$ cat config.mk
export PLATFORM = ihp-sg13g2
export DESIGN_NAME = iserdes_word_aligner
export DESIGN_NICKNAME = d
export VERILOG_FILES = /design/src/rtl/iserdes_align_pkg.sv /design/src/rtl/iserdes_align_ch.sv /design/src/rtl/iserdes_word_aligner.sv
export SDC_FILE = /design/constraint.sdc
export NUM_CORES = 1
export LEC_CHECK = 0
export BUFFER_PORTS_ARGS = -buffer_cell sg13g2_buf_2
export CAP_MARGIN = 20
export CORE_MARGIN = 25
export CORE_UTILIZATION = 25
export CTS_CLUSTER_DIAMETER = 200
export DETAILED_ROUTE_END_ITERATION = 7
export PLACE_DENSITY = 0.5
export SYNTH_ARGS = -nofsm -noshare
export SYNTH_HDL_FRONTEND = slang
export SYNTH_SLANG_ARGS = --single-unit
$ cat constraint.sdc
create_clock -name CLK -period 1.2 [get_ports CLK]
set_input_delay 0.12 -clock CLK [delete_from_list [all_inputs] [get_ports CLK]]
set_output_delay 0.12 -clock CLK [all_outputs]
set_load 0.01 [all_outputs]
$ cat src/rtl/iserdes_align_pkg.sv
// Shared types and helpers for the I_SERDES word aligner.
// Holds the channel state encoding and parameter legality checks.
package iserdes_align_pkg;

  localparam int W_MIN  = 3;
  localparam int W_MAX  = 10;
  localparam int CH_MIN = 1;
  localparam int CH_MAX = 16;

  typedef enum logic [2:0] {
    ST_WAIT_LOCK = 3'd0,
    ST_HUNT      = 3'd1,
    ST_SLIP      = 3'd2,
    ST_SETTLE    = 3'd3,
    ST_LOCKED    = 3'd4,
    ST_FAIL      = 3'd5
  } state_e;

  // Bits needed to index v values; never below 1.
  function automatic int clog2(input int v);
    int r;
    r = 1;
    while ((1 << r) < v) r++;
    return r;
  endfunction

  function automatic bit params_ok(
    input int w,
    input int n,
    input int mc
  );
    return (w >= W_MIN) && (w <= W_MAX) &&
           (n >= CH_MIN) && (n <= CH_MAX) &&
           (mc >= 1);
  endfunction

endpackage

$ cat src/rtl/iserdes_align_ch.sv
// One channel of the word aligner: hunt/slip/settle FSM,
// match and slip counters, and the aligned output register.
module iserdes_align_ch
  import iserdes_align_pkg::*;
#(
  parameter int WIDTH = 4,
  parameter logic [WIDTH-1:0] TRAIN_PATTERN = WIDTH'(4'b0011),
  parameter int MATCH_COUNT = 4,
  parameter int SLIP_WAIT = 2,
  parameter int MAX_SLIPS = 2 * WIDTH
) (
  input  logic             clk_i,
  input  logic             rst_i,
  input  logic             pll_lock_i,
  input  logic             train_en_i,
  input  logic             train_rise_i,
  input  logic             dv_i,
  input  logic [WIDTH-1:0] q_i,
  output logic             bitslip_o,
  output logic [WIDTH-1:0] q_o,
  output logic             q_valid_o,
  output logic             aligned_o,
  output logic             fail_o
);

  localparam int MW = clog2(MATCH_COUNT + 1);
  localparam int SW = clog2(MAX_SLIPS + 1);
  localparam int TW = clog2(SLIP_WAIT + 1);

  localparam logic [MW-1:0] MATCH_MAX  = MW'(MATCH_COUNT);
  localparam logic [SW-1:0] SLIP_MAX   = SW'(MAX_SLIPS);
  localparam logic [TW-1:0] SETTLE_MAX = TW'(SLIP_WAIT);

  state_e           state_q, state_d;
  logic [MW-1:0]    match_q, match_d;
  logic [SW-1:0]    slip_q, slip_d;
  logic [TW-1:0]    settle_q, settle_d;
  logic [WIDTH-1:0] q_q, q_d;
  logic             q_valid_q, q_valid_d;

  always_comb begin
    state_d   = state_q;
    match_d   = match_q;
    slip_d    = slip_q;
    settle_d  = settle_q;
    q_d       = q_q;
    q_valid_d = 1'b0;
    if (!pll_lock_i) begin
      state_d  = ST_WAIT_LOCK;
      match_d  = '0;
      slip_d   = '0;
      settle_d = '0;
    end else if (train_rise_i) begin
      state_d  = ST_HUNT;
      match_d  = '0;
      slip_d   = '0;
      settle_d = '0;
    end else begin
      unique case (state_q)
        ST_WAIT_LOCK: begin
          match_d  = '0;
          slip_d   = '0;
          settle_d = '0;
          if (train_en_i) state_d = ST_HUNT;
        end
        ST_HUNT: begin
          if (!train_en_i) begin
            state_d = ST_WAIT_LOCK;
            match_d = '0;
            slip_d  = '0;
          end else if (dv_i) begin
            if (q_i == TRAIN_PATTERN) begin
              if (match_q != MATCH_MAX)
                match_d = match_q + MW'(1);
              if (match_d == MATCH_MAX)
                state_d = ST_LOCKED;
            end else begin
              match_d = '0;
              state_d = ST_SLIP;
            end
          end
        end
        ST_SLIP: begin
          // The pulse is already on the pins this cycle.
          if (slip_q != SLIP_MAX)
            slip_d = slip_q + SW'(1);
          settle_d = '0;
          if (!train_en_i) begin
            state_d = ST_WAIT_LOCK;
            match_d = '0;
            slip_d  = '0;
          end else if (slip_d == SLIP_MAX) begin
            state_d = ST_FAIL;
          end else begin
            state_d = ST_SETTLE;
          end
        end
        ST_SETTLE: begin
          if (!train_en_i) begin
            state_d  = ST_WAIT_LOCK;
            match_d  = '0;
            slip_d   = '0;
            settle_d = '0;
          end else if (SLIP_WAIT == 0) begin
            state_d = ST_HUNT;
          end else if (dv_i) begin
            settle_d = settle_q + TW'(1);
            if (settle_d == SETTLE_MAX)
              state_d = ST_HUNT;
          end
        end
        ST_LOCKED: begin
          if (dv_i) begin
            q_valid_d = 1'b1;
            q_d       = q_i;
          end
        end
        ST_FAIL: state_d = ST_FAIL;
        default: state_d = ST_WAIT_LOCK;
      endcase
    end
  end

  always_ff @(posedge clk_i) begin
    if (rst_i) begin
      state_q   <= ST_WAIT_LOCK;
      match_q   <= '0;
      slip_q    <= '0;
      settle_q  <= '0;
      q_q       <= '0;
      q_valid_q <= 1'b0;
    end else begin
      state_q   <= state_d;
      match_q   <= match_d;
      slip_q    <= slip_d;
      settle_q  <= settle_d;
      q_q       <= q_d;
      q_valid_q <= q_valid_d;
    end
  end

  assign bitslip_o = (state_q == ST_SLIP);
  assign aligned_o = (state_q == ST_LOCKED);
  assign fail_o    = (state_q == ST_FAIL);
  assign q_o       = q_q;
  assign q_valid_o = q_valid_q;

endmodule

$ cat src/rtl/iserdes_word_aligner.sv
// Multi-channel I_SERDES word aligner in the CLK_OUT domain.
// Shares one TRAIN_EN edge detector and the ALL_ALIGNED flag.
module iserdes_word_aligner
  import iserdes_align_pkg::*;
#(
  parameter int WIDTH = 4,
  parameter int NUM_CH = 1,
  parameter logic [WIDTH-1:0] TRAIN_PATTERN = WIDTH'(4'b0011),
  parameter int MATCH_COUNT = 4,
  parameter int SLIP_WAIT = 2,
  parameter int MAX_SLIPS = 2 * WIDTH
) (
  input  logic                    CLK,
  input  logic                    RST,
  input  logic                    PLL_LOCK,
  input  logic                    TRAIN_EN,
  input  logic [NUM_CH-1:0]       DATA_VALID,
  input  logic [NUM_CH*WIDTH-1:0] Q_IN,
  output logic [NUM_CH-1:0]       BITSLIP_ADJ,
  output logic [NUM_CH*WIDTH-1:0] Q_OUT,
  output logic [NUM_CH-1:0]       Q_VALID,
  output logic [NUM_CH-1:0]       ALIGNED,
  output logic [NUM_CH-1:0]       ALIGN_FAIL,
  output logic                    ALL_ALIGNED
);

  if (!params_ok(WIDTH, NUM_CH, MATCH_COUNT)) begin : g_bad_params
    $error("iserdes_word_aligner: illegal parameters");
  end

  logic train_q;
  logic all_q;
  logic train_rise;

  assign train_rise = TRAIN_EN & ~train_q;

  for (genvar c = 0; c < NUM_CH; c++) begin : g_ch
    iserdes_align_ch #(
      .WIDTH         (WIDTH),
      .TRAIN_PATTERN (TRAIN_PATTERN),
      .MATCH_COUNT   (MATCH_COUNT),
      .SLIP_WAIT     (SLIP_WAIT),
      .MAX_SLIPS     (MAX_SLIPS)
    ) u_ch (
      .clk_i        (CLK),
      .rst_i        (RST),
      .pll_lock_i   (PLL_LOCK),
      .train_en_i   (TRAIN_EN),
      .train_rise_i (train_rise),
      .dv_i         (DATA_VALID[c]),
      .q_i          (Q_IN[c*WIDTH +: WIDTH]),
      .bitslip_o    (BITSLIP_ADJ[c]),
      .q_o          (Q_OUT[c*WIDTH +: WIDTH]),
      .q_valid_o    (Q_VALID[c]),
      .aligned_o    (ALIGNED[c]),
      .fail_o       (ALIGN_FAIL[c])
    );
  end

  always_ff @(posedge CLK) begin
    if (RST) begin
      train_q <= 1'b0;
      all_q   <= 1'b0;
    end else begin
      train_q <= TRAIN_EN;
      all_q   <= &ALIGNED;
    end
  end

  assign ALL_ALIGNED = all_q;

endmodule

Word-level counts from Yosys, hierarchy flattened:

Index checks and enable logic that the tools add are counted.

* word-level logic and storage cells: 92
* output and inout bits: 9
* input bits: 9
* bits in registers: 19

* equality and inequality tests: 24
* bitwise operators: 5
* mux-type cells: 35
* add/sub/neg operators: 3
* reductions and logical operators: 16

Operator list (count)
* $mux 3: 21
* $mux 4: 6
* $pmux 3 s6: 1
* $pmux 4 s3: 1
* $reduce_and 6->1: 2
* $eq 3x3->1 const B: 3
* $ne 3x3->1 const B: 3
* $pmux 3 s3: 1
* $ne 4x3->1 const B: 2
* $ne 4x4->1 const B: 2
* $reduce_or 2->1: 4
* $eq 3x2->1 const B: 2
* $ne 2x2->1 const B: 3
* $ne 3x2->1 const B: 2
* $reduce_bool 3->1: 2
* $ne 5x4->1 const B: 1
* $add 4x1->4 const B: 1
* $eq 4x2->1 const B: 1
* $eq 4x4->1 const B: 1
* $mux 2: 2
* $ne 4x2->1 const B: 1
* $not 1->1: 4
* $pmux 2 s2: 1
* $reduce_and 2->1: 2
* 13 further kinds: 14

Depth between registers and ports, before layout:

Gate-level depths: netlist (run 1).

* depth in word-level cells: 15
* mapped depth: 8
* mapped depth without buffers: 6

By module:

From an unflattened synthesis (run 1), not the netlist that was laid out.

* cells, all modules: 138
* area, all modules: 2086.3 um^2

By module, submodules not included
* iserdes_align_ch: cells an instance 132, instances 1, area an instance 1943.0 um^2, seq. area each 832.8 um^2
* iserdes_word_aligner: cells an instance 6, instances 1, area an instance 143.3 um^2, seq. area each 98.0 um^2

Worst setup path after synthesis (run 1):

OpenSTA, ideal clock, no wires.

* path kind: reg2reg
* start point: register g_ch[0].u_ch.state_q[0]
* end point: register g_ch[0].u_ch.q_q[0]
* arrival time: 0.940 ns
* setup time: 0.124 ns
* stages on the path, launching flop included: 9
* setup slack: 0.136 ns
* required time: 1.076 ns
* clock period less this slack: 1.064 ns
* path buffers: 2
* path through: dfrbpq_1 > buf_8 > or2_1 > or2_1 > inv_2 > nand4_1 > buf_4 > mux2_1 > nor2b_1

* word-level cells in the longest chain between the ends: 2

RTL lines
* start: declaration: line iserdes_align_ch.sv:34 `state_e state_q, state_d;`
* start signal: assignment: line iserdes_align_ch.sv:133 `state_q <= state_d;`
* $eq 3x3->1
* named net ALIGNED: line iserdes_word_aligner.sv:22 `output logic [NUM_CH-1:0] ALIGNED,`
* $reduce_and 4->1 (no source line)
* end signal: assignment: line iserdes_align_ch.sv:137 `q_q <= q_d;`
* end: declaration: line iserdes_align_ch.sv:38 `logic [WIDTH-1:0] q_q, q_d;`

The timed path passes the listed nets, and every way through them passes these cells.
A chain may end at the register's enable or synchronous reset.

Worst setup path in the final report (run 1):

* start point: register g_ch[0].u_ch.state_q[1]
* end point: register g_ch[0].u_ch.q_q[2]

* word-level cells in the longest chain between the ends: 2

RTL lines
* $eq 3x3->1: line iserdes_align_ch.sv:59 `unique case (state_q)`
* $reduce_and 4->1 (no source line)

No other way between the ends.

==> impl_metrics.py, run 1 <==
metrics = {
    "global_route": {
        "grt_max_degree": 9,
        "grt_pass1_wl_um": 6120,
        "antenna_found_initial": 0,
        "grtUsageTotal_pct": 2.88,
        "grt_pass1_vias": 1003,
        "overflow": 0,
    },
    "placed_design": {
        "dpl_cell_area_mm2": 0.00233,
        "placed_cells": 172,
        "gp_congestion": 0.499,
        "hpwl_um": 3130,
        "place.port_buffers": 17,
    },
    "critical_path": {
        "cpLargestDelayFamily": "simple AND/OR/NAND/NOR gates",
        "crit_type": "flip-flop to flip-flop",
        "path_common_cell": "or2_1",
        "worstPathRequired_ns": 1.26,
        "crit_fanout": 7,
        "cp.buffers_inverters": 2,
        "max_stage_delay_ns": 0.21,
        "worstReg2RegStart": "g_ch[0].u_ch.state_q[1]$_SDFFE_PP0P_",
        "cp_slowest_cell": "dfrbpq_2",
        "crit_chain": "or2_1 -> or2_1 -> inv_2 -> nand4_1 -> buf_2 -> mux2_1 -> nor2b_1",
        "startpoint": "g_ch[0].u_ch.state_q[1]$_SDFFE_PP0P_",
        "endpoint_kind": "flip-flop",
        "setup.worst_path.start_class": "flip-flop",
        "critPathArrivalTime_ns": 1.17,
    },
    "synth": {
        "yosysSeqAreaShare_pct": 44.9,
        "synth-main-ff-cell": "dfrbpq_1",
        "synthTopCellsByCount": "19 x dfrbpq_1, 15 x nor2b_1, 13 x a21oi_1",
        "netlist_area_mm2": 0.00207,
        "yosys.area.top_type": "dfrbpq_1",
        "yosys_warnings": 1,
        "synth_area_leaders": "dfrbpq_1 45%, nor2b_1 6.6%, a21oi_1 5.7%",
        "avgSynthCellArea_um2": 15.5,
        "yosysUniqueCellTypes": 27,
        "ys_ff_latch": 19,
        "syn_inst": 134,
        "synth_most_common_cell": "dfrbpq_1",
        "synth_top_area_share_pct": 44.9,
    },
    "run": {
        "cap_violations": 0,
    },
    "route": {
        "first_iter_violations": 81,
        "dr.pass1.iters": 4,
        "ant_nets": 0,
        "metal4_length_um": 91,
        "wl_metal2_um": 1890,
        "post_drt_wl_per_cell_um": 22.1,
        "finalWirelength_um": 3930,
        "metal3_length_um": 1940,
        "vias": 996,
        "drc": 0,
        "via_per_inst": 5.60,
    },
    "clock_tree": {
        "clk_latency_ns": 0.19,
        "path_clk_slew_ns": 0.05,
        "htree_levels": 2,
        "cts_buffers": 5,
        "hold_buffers": 0,
        "clockBufferDepth": 2,
        "ctsResizeCount": 0,
        "root_buffer": "buf_4",
        "cts_tree": "done",
        "cts_sinks": 19,
        "post-cts-setup-buffers": 0,
    },
    "die": {
        "tap_cells": 0,
        "die_y_um": 141,
        "std_cell_rows": 23,
        "fp.dieArea_mm2": 0.0199,
        "coreArea_mm2": 0.00785,
        "die_w_um": 141,
        "initial_core_util_pct": 26.4,
        "ios": 18,
    },
    "sta": {
        "rsz0062_at_grt": "yes",
        "setup_viol": 0,
        "min_period_ns": 1.11,
        "finClkSkew_ns": 0.00807,
        "hold_slack_ns": 0.0986,
        "maxSlewHeadroom_pct": 92.4,
        "worst_slew_pin_slew_ns": 0.190,
        "slew_viol_final": 0,
        "finalCritPeriodShare_pct": 92.7,
        "drv_fanout": 0,
        "hold_viol": 0,
        "max_freq_ghz": 0.899,
    },
    "layout": {
        "fillers": 558,
        "area_growth_pct": 16.6,
        "drive_gt1_share_pct": 15.7,
        "final_area_mm2": 0.00242,
        "nets": 188,
        "diodes": 0,
        "fin_cells": 178,
    },
    "pwr": {
        "ir_drop_mv": 3.85,
        "pwr_density_cell_mw_per_mm2": 511,
        "leakagePower_nw": 341,
    },
    "run_status": {
        "status": "finished, final reports clean",
    },
    "min_path": {
        "min_path_type": "input port to flip-flop",
        "hp-start": "PLL_LOCK",
    },
}
[metrics by stage]
step / setup TNS (ns) / total power [mW] / worst slack [ns] / util (%)
floorplan: 0 / 0.924 / 0.136 / -
global placement: 0 / 0.942 / 0.0828 / 29.7
detailed placement: 0 / 0.942 / 0.0502 / 29.7
CTS: 0 / 1.25 / 0.0201 / 30.7
global route: -0.00372 / 1.29 / -0.00372 / 30.8
finish: 0 / 1.23 / 0.0876 / 30.8
[area by class of cell]
cell class | count | area, um2 | share of cell area, %
Multi-Input combinational cell | 101 | 1000 | 41.5
Sequential cell | 19 | 934 | 38.7
Timing Repair Buffer | 26 | 223 | 9.23
Tie cell | 19 | 138 | 5.71
Clock buffer | 5 | 72.6 | 3.00
Inverter | 7 | 39.9 | 1.65
Clock inverter | 1 | 5.44 | 0.225
[placed cells by master (no fill, tap or decap)]
cell      instances
nand2_1          10
a22oi_1           5
or4_1             4
buf_1             7
nor4_1            1
and2_1            4
o21ai_1           9
nand3_1           2
nand3b_1          2
mux2_1            6
dfrbpq_2          2
inv_1             7
buf_4             5
and3_1            1
or2_1             5
a21oi_1          13
nand4_1           2
nor3_1            2
nor2_1           11
nor2b_1          15
dfrbpq_1         17
nor4_2            1
tiehi            19
and4_1            1
buf_2            19
a221oi_1          1
nand2b_1          6
inv_2             1
[sequential cells by signal (all words and copies together), names as in the netlist]
signal / flops
g_ch.u_ch.q_valid_o: 1
g_ch.u_ch.match_q: 3
train_q: 1
ALL_ALIGNED: 1
g_ch.u_ch.slip_q: 4
g_ch.u_ch.state_q: 3
g_ch.u_ch.q_o: 4
g_ch.u_ch.settle_q: 2
[worst reg2reg max path: cells and delay by family, from the launching register on]
kind | cells | stage delay (ns)
buffers and inverters | 2 | 0.17
muxes | 1 | 0.14
and+or+nand+nor | 4 | 0.46
DFF | 1 | 0.21
[logic make-up after synthesis]
family                 share of synthesized area [%]
DFF                                             44.9
muxes                                           5.25
buffers and inverters                           6.31
and+or+nand+nor                                 30.2
AOI/OAI and AO/OA                               13.0
other                                          0.350
[path summary, 6_finish.rpt]
| check | endpoint | slack, ns | depth (start not counted) |
|---|---|---|---|
| hold reg to reg | g_ch[0].u_ch.settle_q[1]$_SDFFE_PP0P_ | 0.32 | 2 |
| hold / removal | g_ch[0].u_ch.state_q[0]$_SDFFE_PP0P_ | 0.1 | 3 |
| setup reg to reg | g_ch[0].u_ch.q_o[2]$_SDFFE_PP0P_ | 0.09 | 7 |
| setup / recovery | g_ch[0].u_ch.q_o[2]$_SDFFE_PP0P_ | 0.09 | 7 |
[metal layers]
layer	part of all wire (%)	up-vias	global-route usage (%)
Metal4	2.3	2	0
Metal2	48	422	6.52
Metal3	50	26	5.12
Metal1	-	546	-
Metal5	0.025	-	0
[where the power goes]
group	internal (mW)	switching, mW
Sequential	0.860	0.00205
Clock	0.156	0.145
Combinational	0.0287	0.0420
Power figures use the tool's default switching activity.
==> run 2: changes to the inputs <==
--- a/config.mk
+++ b/config.mk
@@ -8,4 +8,5 @@
 export BUFFER_PORTS_ARGS = -buffer_cell sg13g2_buf_2
 export CAP_MARGIN = 20
+export CORE_ASPECT_RATIO = 1.4
 export CORE_MARGIN = 25
 export CORE_UTILIZATION = 25
==> constraint.sdc (replaced) <==
create_clock -name CLK -period 1.2 [get_ports CLK]
set_input_delay 0.24 -clock CLK [delete_from_list [all_inputs] [get_ports CLK]]
set_output_delay 0.24 -clock CLK [all_outputs]
set_load 0.01 [all_outputs]
==> impl_metrics.py, run 2 (synthesis gave the netlist of run 1 again) <==
metrics = {
    "run_status": {
        "status": "finished, final reports clean",
    },
    "clock_tree": {
        "path_clk_slew_ns": 0.04,
        "htree_levels": 2,
        "root_buffer": "buf_4",
        "cts_tree": "done",
        "cts_sinks": 19,
        "hold_buffers": 0,
        "clockBufferDepth": 2,
        "cts_buffers": 5,
        "clk_latency_ns": 0.19,
    },
    "sta": {
        "max_freq_ghz": 0.909,
        "drv_fanout": 0,
        "setup_ws_ns": 0.0999,
        "min_period_ns": 1.10,
        "worst_slew_pin_slew_ns": 0.172,
        "slew_viol_final": 0,
        "finalCritPeriodShare_pct": 91.7,
        "maxSlewHeadroom_pct": 93.2,
        "finalSetupTns_ns": 0,
        "finClkSkew_ns": 0.00684,
        "rsz0062_at_grt": "no",
        "hold_viol": 0,
        "setup_viol": 0,
    },
    "global_route": {
        "grtUsageTotal_pct": 2.89,
        "overflow": 0,
        "grt_max_degree": 9,
        "grt_pass1_wl_um": 6120,
        "antenna_found_initial": 0,
        "grt_pass1_vias": 992,
    },
    "die": {
        "fp.dieArea_mm2": 0.0200,
        "coreArea_mm2": 0.00808,
        "std_cell_rows": 28,
        "die_w_um": 127,
        "tap_cells": 0,
        "die_y_um": 158,
        "initial_core_util_pct": 25.7,
        "ios": 18,
    },
    "critical_path": {
        "cp_slowest_cell": "dfrbpq_1",
        "cpLargestDelayFamily": "simple AND/OR/NAND/NOR gates",
        "crit_fanout": 6,
        "crit_cells": 7,
        "crit_type": "flip-flop to flip-flop",
        "max_stage_delay_ns": 0.25,
        "setup.worst_path.start_class": "flip-flop",
        "endpoint_kind": "flip-flop",
        "cp.buffers_inverters": 3,
        "worstRegToRegCells": 7,
        "crit_chain": "inv_1 -> or2_1 -> inv_2 -> nand4_1 -> buf_2 -> mux2_1 -> nor2b_1",
        "worstPathRequired_ns": 1.26,
        "critPathArrivalTime_ns": 1.16,
    },
    "layout": {
        "utilization_pct": 30.3,
        "layout.cells.most_common_list": "21 x buf_2, 19 x tiehi, 17 x dfrbpq_1",
        "diodes": 0,
        "nets": 192,
        "drive_gt1_share_pct": 16.5,
        "final_common_cell": "buf_2",
        "final_area_mm2": 0.00245,
        "area_growth_pct": 18.2,
    },
    "route": {
        "first_iter_violations": 63,
        "drc": 0,
        "ant_nets": 0,
        "via_per_inst": 5.29,
        "metal3_length_um": 1620,
        "wl_metal2_um": 2170,
        "vias": 963,
        "finalWirelength_um": 3870,
        "dr.pass1.iters": 4,
        "metal4_length_um": 83,
        "post_drt_wl_per_cell_um": 21.3,
    },
    "placed_design": {
        "place.port_buffers": 17,
        "gp_congestion": 0.486,
        "dpl_cell_area_mm2": 0.00236,
        "hpwl_um": 3150,
        "dpl_worst_slack_ns": 0.0341,
    },
    "min_path": {
        "hold_depth": 3,
        "min_path_type": "input port to flip-flop",
    },
    "pwr": {
        "leakagePower_nw": 352,
        "ir_drop_mv": 2.41,
        "pwr_density_cell_mw_per_mm2": 508,
    },
    "run": {
        "cap_violations": 0,
    },
}
[run 2: repair_timing]
item                       in CTS  in global routing
setup buffers                   0                  0
gates resized for setup         0                  5
setup endpoints to repair       0                  6
[run 2: cell type report]
| cell class | instances | area (um2) |
|---|---|---|
| clock buffers | 5 | 72.6 |
| clock inverters | 1 | 5.44 |
| fillers | 582 | 5630 |
| inverters | 7 | 39.9 |
| multi-input cells | 101 | 1000 |
| flip-flops and latches | 19 | 934 |
| tie cells | 19 | 138 |
| repair buffers | 30 | 256 |
[run 2: final timing paths]
check | from | to | slack, ns
hold reg to reg | g_ch[0].u_ch.settle_q[1]$_SDFFE_PP0P_ | g_ch[0].u_ch.settle_q[1]$_SDFFE_PP0P_ | 0.31
setup reg to reg | g_ch[0].u_ch.state_q[2]$_SDFFE_PP0P_ | g_ch[0].u_ch.q_o[3]$_SDFFE_PP0P_ | 0.1
hold / removal | PLL_LOCK | g_ch[0].u_ch.state_q[0]$_SDFFE_PP0P_ | 0.22
setup / recovery | g_ch[0].u_ch.state_q[2]$_SDFFE_PP0P_ | g_ch[0].u_ch.q_o[3]$_SDFFE_PP0P_ | 0.1
[run 2: worst reg2reg max path: stages, from the launching register on]
cell and delay, ns:
dfrbpq_1 0.25, inv_1 0.08, or2_1 0.13, inv_2 0.04
nand4_1 0.10, buf_2 0.13, mux2_1 0.14, nor2b_1 0.09
[run 2: power by group]
part | switching (mW) | internal [mW] | total (mW)
sequential | 0.00254 | 0.860 | 0.863
clock | 0.153 | 0.156 | 0.309
combinational | 0.0423 | 0.0311 | 0.0734
total | 0.198 | 1.05 | 1.25
[run 2: per-stage QoR]
step | hold WS (ns) | power [mW] | cells
detailed placement | 0.301 | 0.945 | 176
global placement | 0.294 | 0.947 | 176
CTS | 0.207 | 1.26 | 182
finish | 0.219 | 1.25 | 182
floorplan | 0.281 | 0.924 | 152
global route | 0.210 | 1.30 | 182
[run 2: per-layer routing]
layer / vias to the layer above / global-route usage (%) / part of all wire (%)
Metal1: 552 / - / -
Metal2: 399 / 7.53 / 56
Metal3: 12 / 4.42 / 42
Metal4: 0 / 0 / 2.1
Metal5: - / 0 / 0
